The PDK used here is IHP SG13G2 with a modified .lib file: the timing, capacitance and power values were changed, while the .lef, .gds and wire RC files are unchanged. All results below are for the modified .lib, and differ from what the original PDK gives.

`src/rtl/counter_period_monitor.sv`:
```
// counter_period_monitor
//   Consumes samples of a wrapping counter (0..WRAP_VAL, then back to 0) and
//   checks that each enabled sample is a legal step from the previous one. It
//   measures the clock-cycle period between consecutive wrap samples and
//   queues each period in a small FIFO that drains over a valid/ready stream.
//
// Build option:
//   COUNTER_MON_DROP_CNT_EN - when defined, io_drop_count counts records
//                             lost to a full FIFO (saturating at 255). When
//                             undefined, io_drop_count is tied to 0 and no
//                             counter is built.
//
// Ports:
//   clock         in  1       rising-edge clock
//   reset         in  1       asynchronous active-high reset
//   io_in         in  WIDTH   counter sample
//   io_en         in  1       io_in is a valid sample this cycle
//   io_out_valid  out 1       period record available
//   io_out_ready  in  1       sink accepts the record
//   io_out_bits   out PCNT_W  period in clock cycles (head of FIFO)
//   io_err        out 1       sticky sequence-error flag
//   io_drop_count out 8       dropped-record count (0 unless option defined)
module counter_period_monitor #(
    parameter int WIDTH    = 8,
    parameter int WRAP_VAL = 10,
    parameter int PCNT_W   = 16,
    parameter int DEPTH    = 4
) (
    input  logic              clock,
    input  logic              reset,
    input  logic [WIDTH-1:0]  io_in,
    input  logic              io_en,
    output logic              io_out_valid,
    input  logic              io_out_ready,
    output logic [PCNT_W-1:0] io_out_bits,
    output logic              io_err,
    output logic [7:0]        io_drop_count
);

    localparam int                AW       = $clog2(DEPTH);
    localparam logic [WIDTH-1:0]  WRAP     = WIDTH'(WRAP_VAL);
    localparam logic [PCNT_W-1:0] PCNT_MAX = '1;
    localparam logic [AW:0]       CNT_FULL = (AW + 1)'(DEPTH);
    localparam logic [AW:0]       CNT_ONE  = (AW + 1)'(1);

    typedef enum logic [1:0] {
        ST_IDLE,
        ST_SYNC,
        ST_RUN
    } state_t;

    // ------------------------------------------------------------------
    // Sequence checker and period counter
    // ------------------------------------------------------------------
    state_t              state_reg;
    logic [WIDTH-1:0]    prev_reg;
    logic [PCNT_W-1:0]   pcnt_reg;
    logic                err_reg;
    logic                push_req_reg;   // record waiting to enter the FIFO
    logic [PCNT_W-1:0]   push_data_reg;

    logic                is_wrap;
    logic                is_step;
    logic [PCNT_W-1:0]   pcnt_inc;

    assign is_wrap  = (prev_reg == WRAP) && (io_in == '0);
    assign is_step  = (prev_reg < WRAP) && (io_in == prev_reg + WIDTH'(1));
    assign pcnt_inc = (pcnt_reg == PCNT_MAX) ? PCNT_MAX : pcnt_reg + 1'b1;

    always_ff @(posedge clock or posedge reset) begin
        if (reset) begin
            state_reg     <= ST_IDLE;
            prev_reg      <= '0;
            pcnt_reg      <= '0;
            err_reg       <= 1'b0;
            push_req_reg  <= 1'b0;
            push_data_reg <= '0;
        end else begin
            push_req_reg <= 1'b0;
            // The period counts clock cycles, not samples.
            if (state_reg == ST_RUN) begin
                pcnt_reg <= pcnt_inc;
            end
            if (io_en) begin
                prev_reg <= io_in;
                case (state_reg)
                    ST_IDLE: begin
                        state_reg <= ST_SYNC;
                    end
                    ST_SYNC: begin
                        if (is_wrap) begin
                            pcnt_reg  <= '0;
                            state_reg <= ST_RUN;
                        end else if (!is_step) begin
                            err_reg <= 1'b1;
                        end
                    end
                    ST_RUN: begin
                        if (is_wrap) begin
                            // Counting the wrap cycle itself makes the record
                            // pcnt+1.
                            push_req_reg  <= 1'b1;
                            push_data_reg <= pcnt_inc;
                            pcnt_reg      <= '0;
                        end else if (!is_step) begin
                            err_reg   <= 1'b1;
                            pcnt_reg  <= '0;
                            state_reg <= ST_SYNC;
                        end
                    end
                    default: begin
                        state_reg <= ST_IDLE;
                    end
                endcase
            end
        end
    end

    // ------------------------------------------------------------------
    // Record FIFO
    // ------------------------------------------------------------------
    logic [PCNT_W-1:0] mem [DEPTH];
    logic [AW-1:0]     wr_ptr_reg;
    logic [AW-1:0]     rd_ptr_reg;
    logic [AW-1:0]     rd_ptr_next;
    logic [AW:0]       count_reg;
    logic [AW:0]       count_next;
    logic              valid_reg;
    logic [PCNT_W-1:0] out_bits_reg;

    logic              pop;
    logic              full;
    logic              push_ok;

    assign pop         = valid_reg && io_out_ready;
    assign full        = (count_reg == CNT_FULL);
    assign push_ok     = push_req_reg && (!full || pop);
    assign rd_ptr_next = rd_ptr_reg + 1'b1;

    always_comb begin
        count_next = count_reg;
        case ({push_ok, pop})
            2'b10:   count_next = count_reg + 1'b1;
            2'b01:   count_next = count_reg - 1'b1;
            default: count_next = count_reg;
        endcase
    end

    // Storage carries no reset; the pointers and count define what is live.
    always_ff @(posedge clock) begin
        if (push_ok) begin
            mem[wr_ptr_reg] <= push_data_reg;
        end
    end

    always_ff @(posedge clock or posedge reset) begin
        if (reset) begin
            wr_ptr_reg   <= '0;
            rd_ptr_reg   <= '0;
            count_reg    <= '0;
            valid_reg    <= 1'b0;
            out_bits_reg <= '0;
        end else begin
            count_reg <= count_next;
            valid_reg <= (count_next != '0);
            if (push_ok) begin
                wr_ptr_reg <= wr_ptr_reg + 1'b1;
            end
            if (pop) begin
                rd_ptr_reg <= rd_ptr_next;
            end
            // Head register: load the pushed record when it becomes the head
            // (FIFO empty, or its single entry is leaving); otherwise fetch
            // the next stored entry on a pop. With nothing left, the last
            // value is held.
            if (push_ok && ((count_reg == '0) || (pop && count_reg == CNT_ONE))) begin
                out_bits_reg <= push_data_reg;
            end else if (pop && (count_reg > CNT_ONE)) begin
                out_bits_reg <= mem[rd_ptr_next];
            end
        end
    end

    assign io_out_valid = valid_reg;
    assign io_out_bits  = out_bits_reg;
    assign io_err       = err_reg;

    // ------------------------------------------------------------------
    // Optional dropped-record counter
    // ------------------------------------------------------------------
`ifdef COUNTER_MON_DROP_CNT_EN
    logic       drop;
    logic [7:0] drop_cnt_reg;

    assign drop = push_req_reg && !push_ok;

    always_ff @(posedge clock or posedge reset) begin
        if (reset) begin
            drop_cnt_reg <= 8'd0;
        end else if (drop && (drop_cnt_reg != 8'hFF)) begin
            drop_cnt_reg <= drop_cnt_reg + 8'd1;
        end
    end

    assign io_drop_count = drop_cnt_reg;
`else
    assign io_drop_count = 8'd0;
`endif

endmodule

```
`config.mk`:
```
export PLATFORM = ihp-sg13g2
export DESIGN_NAME = counter_period_monitor
export DESIGN_NICKNAME = d
export VERILOG_FILES = /design/src/rtl/counter_period_monitor.sv
export SDC_FILE = /design/constraint.sdc
export NUM_CORES = 1
export LEC_CHECK = 0
export BUFFER_PORTS_ARGS = -buffer_cell sg13g2_buf_1
export CAP_MARGIN = 5
export CORE_ASPECT_RATIO = 2
export CORE_MARGIN = 25
export CORE_UTILIZATION = 39
export CTS_CLUSTER_DIAMETER = 120
export DETAILED_ROUTE_END_ITERATION = 8
export LIB_FILES = /design/modified/sg13g2_stdcell_typ_1p20V_25C.lib
export PLACE_DENSITY = 0.58
export SETUP_SLACK_MARGIN = 0.15
export SKIP_LAST_GASP = 1
export SLEW_MARGIN = 20
export SYNTH_ARGS = -nofsm -noshare
export SYNTH_HDL_FRONTEND = slang
export SYNTH_SLANG_ARGS = --single-unit
```
`constraint.sdc`:
```
create_clock -name clock -period 4.26 [get_ports clock]
set_input_delay 0.639 -clock clock [delete_from_list [all_inputs] [get_ports clock]]
set_output_delay 0.639 -clock clock [all_outputs]
set_load 0.02 [all_outputs]
```
`ihp-sg13g2_excerpts/config.mk`:
```
# From ihp-sg13g2/config.mk (excerpt)
# A value set with ?= is a default, which the design's own settings replace.
export DONT_USE_CELLS += \
sg13g2_lgcp_1 \
sg13g2_sighold \
sg13g2_slgcp_1 \
sg13g2_dfrbp_2
export IO_PLACER_V ?= Metal2
export IO_PLACER_H ?= Metal3
export CORE_MARGIN ?= 17.5
export PLACE_DENSITY ?= 0.65
export MIN_ROUTING_LAYER    ?= Metal2
export MAX_ROUTING_LAYER    ?= Metal5
```
`ihp-sg13g2_excerpts/tech.lef`:
```
# From ihp-sg13g2/lef/sg13g2_tech.lef (excerpt)
LAYER Metal2
  TYPE ROUTING ;
  DIRECTION VERTICAL ;
  PITCH 0.48 ;
  WIDTH 0.20 ;
END Metal2
LAYER Metal3
  TYPE ROUTING ;
  DIRECTION HORIZONTAL ;
  PITCH 0.42 ;
  WIDTH 0.20 ;
END Metal3
LAYER Metal4
  TYPE ROUTING ;
  DIRECTION VERTICAL ;
  PITCH 0.48 ;
  WIDTH 0.20 ;
END Metal4
LAYER Metal5
  TYPE ROUTING ;
  DIRECTION HORIZONTAL ;
  PITCH 0.42 ;
  WIDTH 0.20 ;
END Metal5
# From ihp-sg13g2/lef/sg13g2_stdcell.lef (excerpt)
SITE CoreSite
  CLASS CORE ;
  SIZE 0.48 BY 3.78 ;
END CoreSite
```
`ihp-sg13g2_excerpts/setRC.tcl`:
```
# From ihp-sg13g2/setRC.tcl (excerpt)
# Resistance in kohm and capacitance in pF, per um of wire. Final timing uses extracted values instead.
set_layer_rc -layer Metal2 -resistance 2.53519E-03 -capacitance 1.69121E-04
set_layer_rc -layer Metal3 -resistance 1.54329E-03 -capacitance 1.82832E-04
set_layer_rc -layer Metal4 -resistance 6.31424E-04 -capacitance 1.66454E-04
set_layer_rc -layer Metal5 -resistance 6.84051E-04 -capacitance 8.57431E-05
set_wire_rc -signal -resistance 2.07259E-03 -capacitance 1.73072E-04
set_wire_rc -clock -resistance 2.48603E-03 -capacitance 1.44812E-04
```
`ihp-sg13g2_excerpts/modified/cells.lib`:
```
/* modified .lib (not the original values) */
/* Excerpt of the modified library that the flow read. It holds, for a selection of cell families,
   the type with the most instances after synthesis of the first run. It also covers part of the
   worst setup path after layout of the first run. Delay tables are given for some arcs of that
   path, cut to the rows and columns near its slews and loads. Where several tables fit an arc's
   edges, the slowest sets its delay; tables that set no delay on this path are left out. Further
   tables are examples, with their first few index points only. Other cells, attributes and tables
   are omitted. */
/* /design/modified/sg13g2_stdcell_typ_1p20V_25C.lib (modified) */
library (sg13g2_stdcell_typ_1p20V_25C) {
  delay_model : table_lookup;
  capacitive_load_unit (1,pf);
  leakage_power_unit : "1pW";
  time_unit : "1ns";
  voltage_unit : "1V";
  nom_voltage : 1.2;
  power_lut_template (POWER_7x7ds1) {
    variable_1 : input_transition_time;
    variable_2 : total_output_net_capacitance;
  }
  lu_table_template (TIMING_DELAY_7x7ds1) {
    variable_1 : input_net_transition;
    variable_2 : total_output_net_capacitance;
  }
  power_lut_template (passive_POWER_7x1ds1) {
    variable_1 : input_transition_time;
  }
  cell (sg13g2_a21oi_1) {
    area : 9.072;
    cell_leakage_power : 241.546;
    pin (Y) {
      direction : "output";
      function : "!((A1*A2)+B1)";
      timing () {
        related_pin : "A1";
        timing_sense : negative_unate;
        timing_type : combinational;
        cell_rise (TIMING_DELAY_7x7ds1) {
          index_1 ("0.0186, 0.0966");
          index_2 ("0.001, 0.0234");
          values ( \
            "0.0361209, 0.137601", \
            "0.0559388, 0.162595" \
          );
        }
      }
    }
    pin (A1) {
      direction : "input";
      capacitance : 0.00322489;
      rise_capacitance : 0.00319493;
      fall_capacitance : 0.00325485;
    }
    pin (A2) {
      direction : "input";
      capacitance : 0.00326295;
      rise_capacitance : 0.00331253;
      fall_capacitance : 0.00321338;
    }
    pin (B1) {
      direction : "input";
      capacitance : 0.00307977;
      rise_capacitance : 0.00315522;
      fall_capacitance : 0.00300434;
    }
  }
  cell (sg13g2_and2_1) {
    area : 9.072;
    cell_leakage_power : 231.185;
    pin (X) {
      direction : "output";
      function : "(A*B)";
      timing () {
        related_pin : "B";
        timing_sense : positive_unate;
        timing_type : combinational;
        cell_rise (TIMING_DELAY_7x7ds1) {
          index_1 ("0.0186, 0.0966");
          index_2 ("0.001, 0.0234, 0.039");
          values ( \
            "0.0503137, 0.099192, 0.130141", \
            "0.0722652, 0.121704, 0.152693" \
          );
        }
      }
    }
    pin (A) {
      direction : "input";
      capacitance : 0.00241543;
      rise_capacitance : 0.00241715;
      fall_capacitance : 0.0024137;
    }
    pin (B) {
      direction : "input";
      capacitance : 0.00240931;
      rise_capacitance : 0.00246002;
      fall_capacitance : 0.0023586;
    }
  }
  cell (sg13g2_buf_1) {
    area : 7.2576;
    cell_leakage_power : 237.182;
    pin (X) {
      direction : "output";
      function : "A";
      timing () {
        related_pin : "A";
        timing_sense : positive_unate;
        timing_type : combinational;
        cell_rise (TIMING_DELAY_7x7ds1) {
          index_1 ("0.0186, 0.0966");
          index_2 ("0.001, 0.0234");
          values ( \
            "0.0313116, 0.0726485", \
            "0.0522738, 0.0940136" \
          );
        }
        cell_fall (TIMING_DELAY_7x7ds1) {
          index_1 ("0.0186, 0.0966, 0.174, 0.3294, 0.6408");
          index_2 ("0.0234, 0.039, 0.0648, 0.108");
          values ( \
            "0.0679713, 0.0899476, 0.126106, 0.186572", \
            "0.0895457, 0.111564, 0.147751, 0.208224", \
            "0.102982, 0.125069, 0.161352, 0.221802", \
            "0.122591, 0.144618, 0.180942, 0.241411", \
            "0.149481, 0.17153, 0.207768, 0.268026" \
          );
        }
      }
    }
    pin (A) {
      direction : "input";
      capacitance : 0.00208232;
      rise_capacitance : 0.00210931;
      fall_capacitance : 0.00205533;
    }
  }
  cell (sg13g2_dfrbpq_1) {
    area : 48.9888;
    cell_leakage_power : 1066.98;
    pin (Q) {
      direction : "output";
      function : "IQ";
      timing () {
        related_pin : "CLK";
        timing_sense : non_unate;
        timing_type : rising_edge;
        cell_rise (TIMING_DELAY_7x7ds1) {
          index_1 ("0.0186, 0.0966");
          index_2 ("0.001, 0.0234, 0.039");
          values ( \
            "0.128176, 0.181676, 0.217195", \
            "0.158984, 0.212956, 0.24857" \
          );
        }
      }
    }
    pin (CLK) {
      direction : "input";
      capacitance : 0.00307434;
      rise_capacitance : 0.00329598;
      fall_capacitance : 0.00281577;
      internal_power () {
        rise_power (passive_POWER_7x1ds1) {
          index_1 ("0.0186, 0.0966, 0.174");
          values ( \
            "0.00762229, 0.00735574, 0.00737396" \
          );
        }
      }
    }
    pin (D) {
      direction : "input";
      capacitance : 0.00157578;
      rise_capacitance : 0.00156458;
      fall_capacitance : 0.00158699;
    }
    pin (RESET_B) {
      direction : "input";
      capacitance : 0.00564619;
      rise_capacitance : 0.00565721;
      fall_capacitance : 0.005637;
    }
    ff (IQ,IQN) {
      clear : "RESET_B'";
      clocked_on : "CLK";
      next_state : "D";
    }
  }
  cell (sg13g2_inv_1) {
    area : 5.4432;
    cell_leakage_power : 116.556;
    pin (Y) {
      direction : "output";
      function : "!(A)";
      timing () {
        related_pin : "A";
        timing_sense : negative_unate;
        timing_type : combinational;
        cell_rise (TIMING_DELAY_7x7ds1) {
          index_1 ("0.0186, 0.0966, 0.174");
          index_2 ("0.001, 0.0234, 0.039");
          values ( \
            "0.0193308, 0.0798031, 0.120449", \
            "0.0374434, 0.119736, 0.162001", \
            "0.0464917, 0.151368, 0.198563" \
          );
        }
      }
    }
    pin (A) {
      direction : "input";
      capacitance : 0.00272408;
      rise_capacitance : 0.00277324;
      fall_capacitance : 0.00267492;
    }
  }
  cell (sg13g2_mux2_1) {
    area : 18.144;
    cell_leakage_power : 312.851;
    pin (X) {
      direction : "output";
      function : "(!S*A0)+(S*A1)";
      timing () {
        related_pin : "S";
        timing_sense : negative_unate;
        timing_type : combinational;
        when : "(A0 * !A1)";
        cell_rise (TIMING_DELAY_7x7ds1) {
          index_1 ("0.0186, 0.0966");
          index_2 ("0.001, 0.0234");
          values ( \
            "0.0774265, 0.123819", \
            "0.0997382, 0.1462" \
          );
        }
      }
      internal_power () {
        related_pin : "S";
        rise_power (POWER_7x7ds1) {
          index_1 ("0.0186, 0.0966, 0.174");
          index_2 ("0.001, 0.0234, 0.039");
          values ( \
            "0.00599067, 0.00624186, 0.00626001", \
            "0.00593038, 0.00616884, 0.00620739", \
            "0.00590979, 0.00610152, 0.00614218" \
          );
        }
      }
    }
    pin (A0) {
      direction : "input";
      capacitance : 0.00342008;
      rise_capacitance : 0.0034723;
      fall_capacitance : 0.00336784;
    }
    pin (A1) {
      direction : "input";
      capacitance : 0.00354807;
      rise_capacitance : 0.00360009;
      fall_capacitance : 0.00349605;
    }
    pin (S) {
      direction : "input";
      capacitance : 0.00621188;
      rise_capacitance : 0.00626881;
      fall_capacitance : 0.00615496;
    }
  }
  cell (sg13g2_nand2_1) {
    area : 7.2576;
    cell_leakage_power : 148.679;
    pin (Y) {
      direction : "output";
      function : "!(A*B)";
      timing () {
        related_pin : "B";
        timing_sense : negative_unate;
        timing_type : combinational;
        cell_fall (TIMING_DELAY_7x7ds1) {
          index_1 ("0.0186, 0.0966, 0.174");
          index_2 ("0.0234, 0.039");
          values ( \
            "0.112794, 0.168836", \
            "0.145253, 0.201985", \
            "0.172796, 0.232322" \
          );
        }
      }
      internal_power () {
        related_pin : "B";
        rise_power (POWER_7x7ds1) {
          index_1 ("0.0186, 0.0966, 0.174");
          index_2 ("0.001, 0.0234");
          values ( \
            "0.00140025, 0.00150616", \
            "0.00129074, 0.00140844", \
            "0.00137425, 0.00136417" \
          );
        }
      }
    }
    pin (A) {
      direction : "input";
      capacitance : 0.00294365;
      rise_capacitance : 0.00298619;
      fall_capacitance : 0.0029011;
    }
    pin (B) {
      direction : "input";
      capacitance : 0.00303768;
      rise_capacitance : 0.00315795;
      fall_capacitance : 0.0029174;
    }
  }
  cell (sg13g2_nand3_1) {
    area : 9.072;
    pin (Y) {
      direction : "output";
      function : "!(A*B*C)";
      timing () {
        related_pin : "B";
        timing_sense : negative_unate;
        timing_type : combinational;
        cell_rise (TIMING_DELAY_7x7ds1) {
          index_1 ("0.0186, 0.0966, 0.174");
          index_2 ("0.001, 0.0234, 0.039");
          values ( \
            "0.0259927, 0.0819239, 0.120051", \
            "0.0502014, 0.120052, 0.15921", \
            "0.0634747, 0.150836, 0.194097" \
          );
        }
      }
      timing () {
        related_pin : "C";
        timing_sense : negative_unate;
        timing_type : combinational;
        cell_fall (TIMING_DELAY_7x7ds1) {
          index_1 ("0.0186, 0.0966");
          index_2 ("0.039, 0.0648, 0.108");
          values ( \
            "0.25119, 0.386552, 0.612759", \
            "0.279128, 0.414594, 0.64112" \
          );
        }
      }
    }
    pin (A) {
      direction : "input";
      capacitance : 0.00293737;
      rise_capacitance : 0.00297405;
      fall_capacitance : 0.00290068;
    }
    pin (B) {
      direction : "input";
      capacitance : 0.00306968;
      rise_capacitance : 0.00317721;
      fall_capacitance : 0.00296215;
    }
    pin (C) {
      direction : "input";
      capacitance : 0.00303875;
      rise_capacitance : 0.00316226;
      fall_capacitance : 0.00291525;
    }
  }
  cell (sg13g2_nor2_1) {
    area : 7.2576;
    cell_leakage_power : 158.384;
    pin (Y) {
      direction : "output";
      function : "!(A+B)";
      timing () {
        related_pin : "A";
        timing_sense : negative_unate;
        timing_type : combinational;
        cell_rise (TIMING_DELAY_7x7ds1) {
          index_1 ("0.0186, 0.0966");
          index_2 ("0.001, 0.0234");
          values ( \
            "0.0322999, 0.133146", \
            "0.0505202, 0.157111" \
          );
        }
      }
    }
    pin (A) {
      direction : "input";
      capacitance : 0.00374004;
      rise_capacitance : 0.00370498;
      fall_capacitance : 0.00377509;
    }
    pin (B) {
      direction : "input";
      capacitance : 0.00359044;
      rise_capacitance : 0.00368111;
      fall_capacitance : 0.00349977;
    }
  }
  cell (sg13g2_o21ai_1) {
    area : 9.072;
    cell_leakage_power : 231.751;
    pin (Y) {
      direction : "output";
      function : "!((A1+A2)*B1)";
      timing () {
        related_pin : "A1";
        timing_sense : negative_unate;
        timing_type : combinational;
        cell_rise (TIMING_DELAY_7x7ds1) {
          index_1 ("0.0186, 0.0966");
          index_2 ("0.001, 0.0234, 0.039");
          values ( \
            "0.0568153, 0.190083, 0.281336", \
            "0.0810461, 0.217627, 0.309121" \
          );
        }
      }
    }
    pin (A1) {
      direction : "input";
      capacitance : 0.00387728;
      rise_capacitance : 0.00398381;
      fall_capacitance : 0.00377076;
    }
    pin (A2) {
      direction : "input";
      capacitance : 0.00384169;
      rise_capacitance : 0.00405667;
      fall_capacitance : 0.00362671;
    }
    pin (B1) {
      direction : "input";
      capacitance : 0.00369107;
      rise_capacitance : 0.00379456;
      fall_capacitance : 0.00358759;
    }
  }
  cell (sg13g2_or2_1) {
    area : 9.072;
    cell_leakage_power : 139.023;
    pin (X) {
      direction : "output";
      function : "(A+B)";
      timing () {
        related_pin : "A";
        timing_sense : positive_unate;
        timing_type : combinational;
        cell_rise (TIMING_DELAY_7x7ds1) {
          index_1 ("0.0186, 0.0966");
          index_2 ("0.001, 0.0234");
          values ( \
            "0.0665127, 0.144362", \
            "0.110366, 0.188833" \
          );
        }
      }
    }
    pin (A) {
      direction : "input";
      capacitance : 0.00291312;
      rise_capacitance : 0.00290197;
      fall_capacitance : 0.00292426;
    }
    pin (B) {
      direction : "input";
      capacitance : 0.0027106;
      rise_capacitance : 0.00277177;
      fall_capacitance : 0.00264942;
    }
  }
  cell (sg13g2_tiehi) {
    area : 7.2576;
    cell_leakage_power : 84.1958;
    pin (L_HI) {
      direction : "output";
      function : "1";
    }
  }
  cell (sg13g2_xnor2_1) {
    area : 14.5152;
    cell_leakage_power : 414.854;
    pin (Y) {
      direction : "output";
      function : "!(A^B)";
      timing () {
        related_pin : "A";
        timing_sense : non_unate;
        timing_type : combinational;
        cell_rise (TIMING_DELAY_7x7ds1) {
          index_1 ("0.0186, 0.0966");
          index_2 ("0.001, 0.0234");
          values ( \
            "0.0446048, 0.15286", \
            "0.067189, 0.179238" \
          );
        }
      }
    }
    pin (A) {
      direction : "input";
      capacitance : 0.00787051;
      rise_capacitance : 0.00791697;
      fall_capacitance : 0.00782404;
    }
    pin (B) {
      direction : "input";
      capacitance : 0.00712363;
      rise_capacitance : 0.00715345;
      fall_capacitance : 0.00709381;
    }
  }
}
```
# results with the modified .lib
Use of the excerpt's cells after synthesis of the first run --
Cells by type:
- dfrbpq_1 | count 132, total area 6466.5 µm²
- mux2_1 | count 76, total area 1378.9 µm²
- nand2_1 | count 60, total area 435.5 µm²
- buf_1 | count 57, total area 413.7 µm²
- o21ai_1 | count 32, total area 290.3 µm²
- nor2_1 | count 29, total area 210.5 µm²
- a21oi_1 | count 22, total area 199.6 µm²
- inv_1 | count 19, total area 103.4 µm²
- xnor2_1 | count 14, total area 203.2 µm²
- nand3_1 | count 14, total area 127.0 µm²
- and2_1 | count 9, total area 81.6 µm²
- or2_1 | count 4, total area 36.3 µm²
- tiehi | count 1, total area 7.3 µm²
- other types (22) | count 129, total area 1909.9 µm²
- total | count 598, total area 11863.7 µm²

Worst setup path after layout of the first run, arc by arc --
With extracted wires. A load is pins plus wire; the timer also models wire resistance, so a delay can differ from the table's value at that load.
Launch: path type input-to-reg, arrival at the input port 0.6390 ns
Arcs:
- buf_1 | pins A to X, edges rise to rise, wire delay to the input 0.0000 ns, input transition 0.0001 ns, fanout 1, load 0.0035 pF, cell delay 0.0309 ns
- nand2_1 | pins B to Y, edges rise to fall, wire delay to the input 0.0000 ns, input transition 0.0147 ns, fanout 6, load 0.0300 pF, cell delay 0.1345 ns
- nand3_1 | pins B to Y, edges fall to rise, wire delay to the input 0.0005 ns, input transition 0.1550 ns, fanout 2, load 0.0089 pF, cell delay 0.0896 ns
- and2_1 | pins B to X, edges rise to rise, wire delay to the input 0.0000 ns, input transition 0.0660 ns, fanout 2, load 0.0084 pF, cell delay 0.0798 ns
- nand3_1 | pins C to Y, edges rise to fall, wire delay to the input 0.0001 ns, input transition 0.0329 ns, fanout 7, load 0.0564 pF, cell delay 0.3468 ns
- buf_1 | pins A to X, edges fall to fall, wire delay to the input 0.0011 ns, input transition 0.4164 ns, fanout 8, load 0.0435 pF, cell delay 0.1579 ns
- buf_1 | pins A to X, edges fall to fall, wire delay to the input 0.0011 ns, input transition 0.0897 ns, fanout 8, load 0.0447 pF, cell delay 0.1171 ns
- mux2_1 | pins S to X, edges fall to rise, wire delay to the input 0.0004 ns, input transition 0.0903 ns, fanout 1, load 0.0050 pF, cell delay 0.1062 ns
At the end point: arrival time 1.7051 ns, required time 4.3716 ns, path slack 2.6665 ns

# results with the modified .lib
==> flow_summary.ini, run 1 <==
[sta]
min_period_over_period_pct = 37.4
skew_ns = 0.00462
rsz0062_at_grt = false
setup_tns_ns = 0
setup_viol = 0
worst_slew_pin_slew_ns = 0.416
relSlewSlack_pct = 83.4
slew_violations = 0
drv_fanout = 1
hold_violations = 0
fmax_mhz = 628
layout_min_cycle_time_ns = 1.59

[detailed_routing]
drcViolationCount = 0
drt_iter0_markers = 192
firstDrtPassIters = 4
routed_via_density = 6.00
ant_nets = 0
wl_per_cell_microns = 26.3
via_count = 4293
routed_wl_microns = 18900

[synthesis]
post_synth.cell_area_avg_sq_um = 19.8
synth_cells = 598
synth_top_area_share_pct = 54.5
yosys_warnings = 1
synthFlopType = dfrbpq_1
synth_top_cells_by_area = dfrbpq_1, mux2_1, mux4_1
ys_ff_latch = 132
ys_types = 35
synth_top_area_cell = dfrbpq_1
ys_seq_area_share_pct = 54.5
netlist_area_sq_um = 11900

[floorplanning]
start_util_pct = 39.9
die_h_microns = 297
fp.coreArea_sq_um = 29700
rows = 64
dieArea_sq_um = 51400
die_x_microns = 173
ioPinCount = 38
nWellTaps = 0

[status]
outcome = complete, but fails checks
failed_checks = fanout limit

[clock_network]
cts_tree = done
postCtsSetupRepairBufs = 0
cts.sinks = 132
cts_resized = 0
cts_inserted_buffers = 49
clkLatencyLatePin_ns = 0.21
clockBufferDepth = 3
ctsHoldBuffers = 0
cts.reportedPaths.clkPinSlew_ns = 0.02
root_buffer = buf_8
htreeDepth = 5

[power]
totalPowerFinal_mw = 2.88
power.share.clock_pct = 45.4
p_seq_share_pct = 42.9
combPwrFrac_pct = 11.7
p_leak_nw = 1660
ir_drop_uv = 4100
p_sw_mw = 0.685
internal_power_mw = 2.20
power.density_nw_per_um2 = 209
switching_share_pct = 23.7

[global_routing]
grt_util_metal2_pct = 13.8
grt_use_metal4_pct = 0
grt_max_degree = 17
grtUsagemetal3_pct = 7.22
gr-total-overflow = 0
grt_pass1_wl_microns = 30400
track_usage_pct = 5.07
grt_pass1_vias = 4569
antenna_found_initial = 0
grt-busiest-layer = Metal2

[setup_path]
end_kind = register
rr_startpoint = pcnt_reg[1]
critPathLaunchType = input port
path_max_fanout = 8
worst-setup-path-type = input port to register
arrival_ns = 1.71
crit_required_ns = 4.37
startpoint = io_out_ready

[flow_run]
maxCapViolCount = 0

[layout]
area_growth_pct = 16.1
num-nets-final = 726
final_util_pct = 46.3
multiInputGateArea_sq_um = 4610
regArea_sq_um = 6470
final_cells = 716
nFillCells = 1724
largest_register = mem
largest_register_ffs = 64
num_antenna_cells = 0
drive_above_1_share_pct = 7.82

[placement]
place_congestion = 0.483
dp.cells = 663
numPortBuffers = 29
dp_hpwl_microns = 14200

[hold_path]
hold_class = register to register
worstHoldStart = io_err
## routing by layer
layer   wire, microns  share of wire (%)
Metal2          11400                 61
Metal3           7340                 39
Metal4            102               0.54
Metal5              0                  0
## Yosys cell counts (12+ instances only)
master	n
nand2_1	60
a21oi_1	22
a22oi_1	17
mux4_1	16
nor3_1	21
buf_1	57
buf_2	12
mux2_1	76
nand3_1	14
dfrbpq_1	132
xnor2_1	14
o21ai_1	32
inv_1	19
nor2_1	29
## power by group through the flow
| stage | logic [mW] | clock network [mW] | registers [mW] |
|---|---|---|---|
| 6_report | 0.337 | 1.31 | 1.24 |
| 5_1_grt | 0.363 | 1.39 | 1.24 |
| 4_1_cts | 0.336 | 1.33 | 1.24 |
| 3_5_place_dp | 0.335 | 0 | 1.24 |
| 3_3_place_gp | 0.332 | 0 | 1.24 |
| 2_1_floorplan | 0.325 | 0 | 1.20 |
## per-stage QoR
stage	cell area (sq um)	setup WS (ns)	hold slack, ns
6_report	13800	2.67	0.224
5_1_grt	13800	2.53	0.236
4_1_cts	13800	2.66	0.228
3_5_place_dp	12200	2.43	0.222
3_3_place_gp	12200	2.47	0.221
2_1_floorplan	12400	2.26	0.219
## layout make-up
cell class	count	area share [%]
clock buffers	53	11.3
inverters	19	0.751
multi-input cells	369	33.4
flip-flops and latches	132	46.9
tie cells	72	3.79
repair buffers	71	3.74
## layout by cell type (no fill, tap or decap), types with 17 or more instances in the layout
master,instances
dfrbpq_1,132
mux2_1,76
buf_1,71
tiehi,64
nand2_1,60
buf_8,33
o21ai_1,32
nor2_1,29
a21oi_1,22
nor3_1,21
inv_1,19
a22oi_1,17
## worst max-delay path, stage by stage
cell and delay (ns):
buf_1 0.03, nand2_1 0.13, nand3_1 0.09, and2_1 0.08
nand3_1 0.35, buf_1 0.16, buf_1 0.12, mux2_1 0.11
## cell families (layout without fill, tap and decap cells)
kind of cell / count (synthesis) / in the layout / synth area share, %
other: 2 / 72 / 0.122
DFF: 132 / 132 / 54.5
and+or+nand+nor: 174 / 174 / 12.5
muxes: 92 / 92 / 16.8
AOI/OAI and AO/OA: 81 / 81 / 6.86
xor gates and xnor gates: 22 / 22 / 2.69
buffers and inverters: 95 / 143 / 6.55
## final timing paths
| kind | slack [ns] | cells after the start | end |
|---|---|---|---|
| hold / removal | 0.22 | 1 | io_err |
| max in group asynchronous | 3.03 | 5 | push_data_reg[4] |
| setup reg to reg | 2.69 | 6 | pcnt_reg[10] |
| hold reg to reg | 0.22 | 1 | io_err |
| setup / recovery | 2.67 | 8 | mem[3][3] |
| min in group asynchronous | 0.77 | 2 | prev_reg[0] |
Power figures use the tool's default switching activity.
==> inputs of run 2 (changes only) <==
Clock period 4.26 ns to 1.5 ns, I/O delays scaled along.
# results with the modified .lib
==> run 2 against run 1 <==
  * The flow still finishes with violations (fanout limit)
  * Critical path depth fell by 1
  * Sequential power rose to 2.9 times the previous value
  * Sequential share of layout area fell by 0.40 points
  * Worst hold slack got worse by 0.050 ns
  * Count of clock-buffer cells in the layout did not move
  * Power rose to 2.9 times the previous value
  * Via count rose by 4.3%
  * Combinational power rose to 2.9 times the previous value
  * Clock skew rose by 0.0027 ns
  * Routed wire length rose by 4.5%
==> flow_summary.ini, run 2 (same netlist as run 1, synthesis figures left out) <==
[status]
outcome = complete, but fails checks
failed_checks = fanout limit

[layout]
num-nets-final = 737
num_antenna_cells = 0
drive_above_1_share_pct = 9.35
area_growth_pct = 17.1
final_common_cell = dfrbpq_1
largest_register_ffs = 64
largest_register = mem
layout_common_cells = dfrbpq_1, mux2_1, buf_1

[setup_path]
r2r_slack_ns = 0.26
critPathLaunchType = register
r2r-end = pcnt_reg[10]
crit_required_ns = 1.59
path_max_fanout = 8
arrival_ns = 1.33
rr_startpoint = prev_reg[2]
reg2reg_depth = 7
worst-setup-path-type = register to register
end_kind = register

[clock_network]
htreeDepth = 5
cts_inserted_buffers = 49
cts.sinks = 132
clockBufferDepth = 3
ctsHoldBuffers = 0
root_buffer = buf_8
cts.reportedPaths.clkPinSlew_ns = 0.02
clkLatencyLatePin_ns = 0.21
cts_tree = done

[sta]
worst_slew_pin_slew_ns = 0.257
setup_viol = 0
worst_slack_ns = 0.260
rsz0062_at_grt = false
hold_violations = 0
layout_min_cycle_time_ns = 1.24
setup_tns_ns = 0
drv_fanout = 1
min_period_over_period_pct = 82.7
skew_ns = 0.00737
slew_violations = 0
relSlewSlack_pct = 89.7
fmax_mhz = 807

[global_routing]
grt_max_degree = 17
grt_pass1_wl_microns = 31200
gr-total-overflow = 0
grt_pass1_vias = 4607
antenna_found_initial = 0
track_usage_pct = 5.25

[floorplanning]
dieArea_sq_um = 51400
die_x_microns = 173
ioPinCount = 38
fp.coreArea_sq_um = 29700
start_util_pct = 39.9
nWellTaps = 0
die_h_microns = 297
rows = 64

[hold_path]
worstHoldEndpoint = prev_reg[5]
hold_depth = 2
hold_class = input port to register
worstHoldStart = io_in[5]

[power]
switching_share_pct = 24.0
totalPowerFinal_mw = 8.23
ir_drop_uv = 32000
p_seq_share_pct = 43.0
power.share.clock_pct = 45.2
internal_power_mw = 6.25
power.density_nw_per_um2 = 593
p_leak_nw = 1650
p_sw_mw = 1.98
combPwrFrac_pct = 11.8

[detailed_routing]
routed_wl_microns = 19700
drt_iter0_markers = 251
via_count = 4479
drcViolationCount = 0
firstDrtPassIters = 4
wl_per_cell_microns = 27.1
routed_via_density = 6.16
ant_nets = 0

[placement]
place_ws_ns = 0.161
dp_hpwl_microns = 14600
numPortBuffers = 29
place_congestion = 0.483

[flow_run]
maxCapViolCount = 0
[run 2: final cells by class]
cell class,instances,area (sq um)
fill,1709,15800
clock buffer,53,1560
sequential,132,6470
inverter,19,105
timing repair buffer,82,617
multi-input combinational,369,4620
tie,72,523
[run 2: metrics by stage]
stage	std cells	hold WS, ns	utilization [%]	area, sq um
3_5_place_dp	671	0.221	41.4	12300
6_report	727	0.175	46.7	13900
5_1_grt	727	0.162	46.7	13900
3_3_place_gp	671	0.223	41.4	12300
2_1_floorplan	668	0.219	-	12400
4_1_cts	724	0.157	46.6	13900
[run 2: what timing repair did]
action,in CTS,in global routing
endpoints found under the setup margin,2,3
setup buffers,0,3
gates resized for setup,1,1
pin swaps,0,1
[run 2: power by group through the flow]
stage                     clock network (mW)  logic [mW]  registers, mW
after floorplan                            0       0.923           3.41
after global placement                     0       0.944           3.55
after detailed placement                   0       0.953           3.56
after CTS                               3.76       0.958           3.54
after global routing                    3.94        1.04           3.56
final                                   3.72       0.970           3.54
[run 2: worst max path at each step]
| stage | slack [ns] | cells after the start | startpoint | endpoint |
|---|---|---|---|---|
| final | 0.26 | 7 | prev_reg[2] | pcnt_reg[10] |
| after CTS | 0.20 | 6 | pcnt_reg[4] | pcnt_reg[0] |
| after global routing | 0.16 | 7 | prev_reg[1] | pcnt_reg[11] |
| after floorplan | 0.49 | 8 | io_in[7] | pcnt_reg[8] |
| after global placement | 0.17 | 6 | pcnt_reg[4] | pcnt_reg[0] |
| after detailed placement | 0.16 | 6 | pcnt_reg[4] | pcnt_reg[2] |
[run 2: worst max-delay path, stage by stage (launching register included)]
cell,delay (ns)
dfrbpq_1,0.19
nand4_1,0.25
nor2_1,0.22
mux2_1,0.14
a21oi_1,0.07
a21oi_2,0.06
buf_1,0.11
a221oi_1,0.08
[run 2: layer usage]
metal   part of all wire [%]  up-vias  global-route usage (%)  wire (microns)
Metal3                    39       56                    7.19            7600
Metal5                     0        -                       0               0
Metal4                   1.5        0                       0             304
Metal2                    60     2049                    14.7           11800
Metal1                     -     2374                       -               -
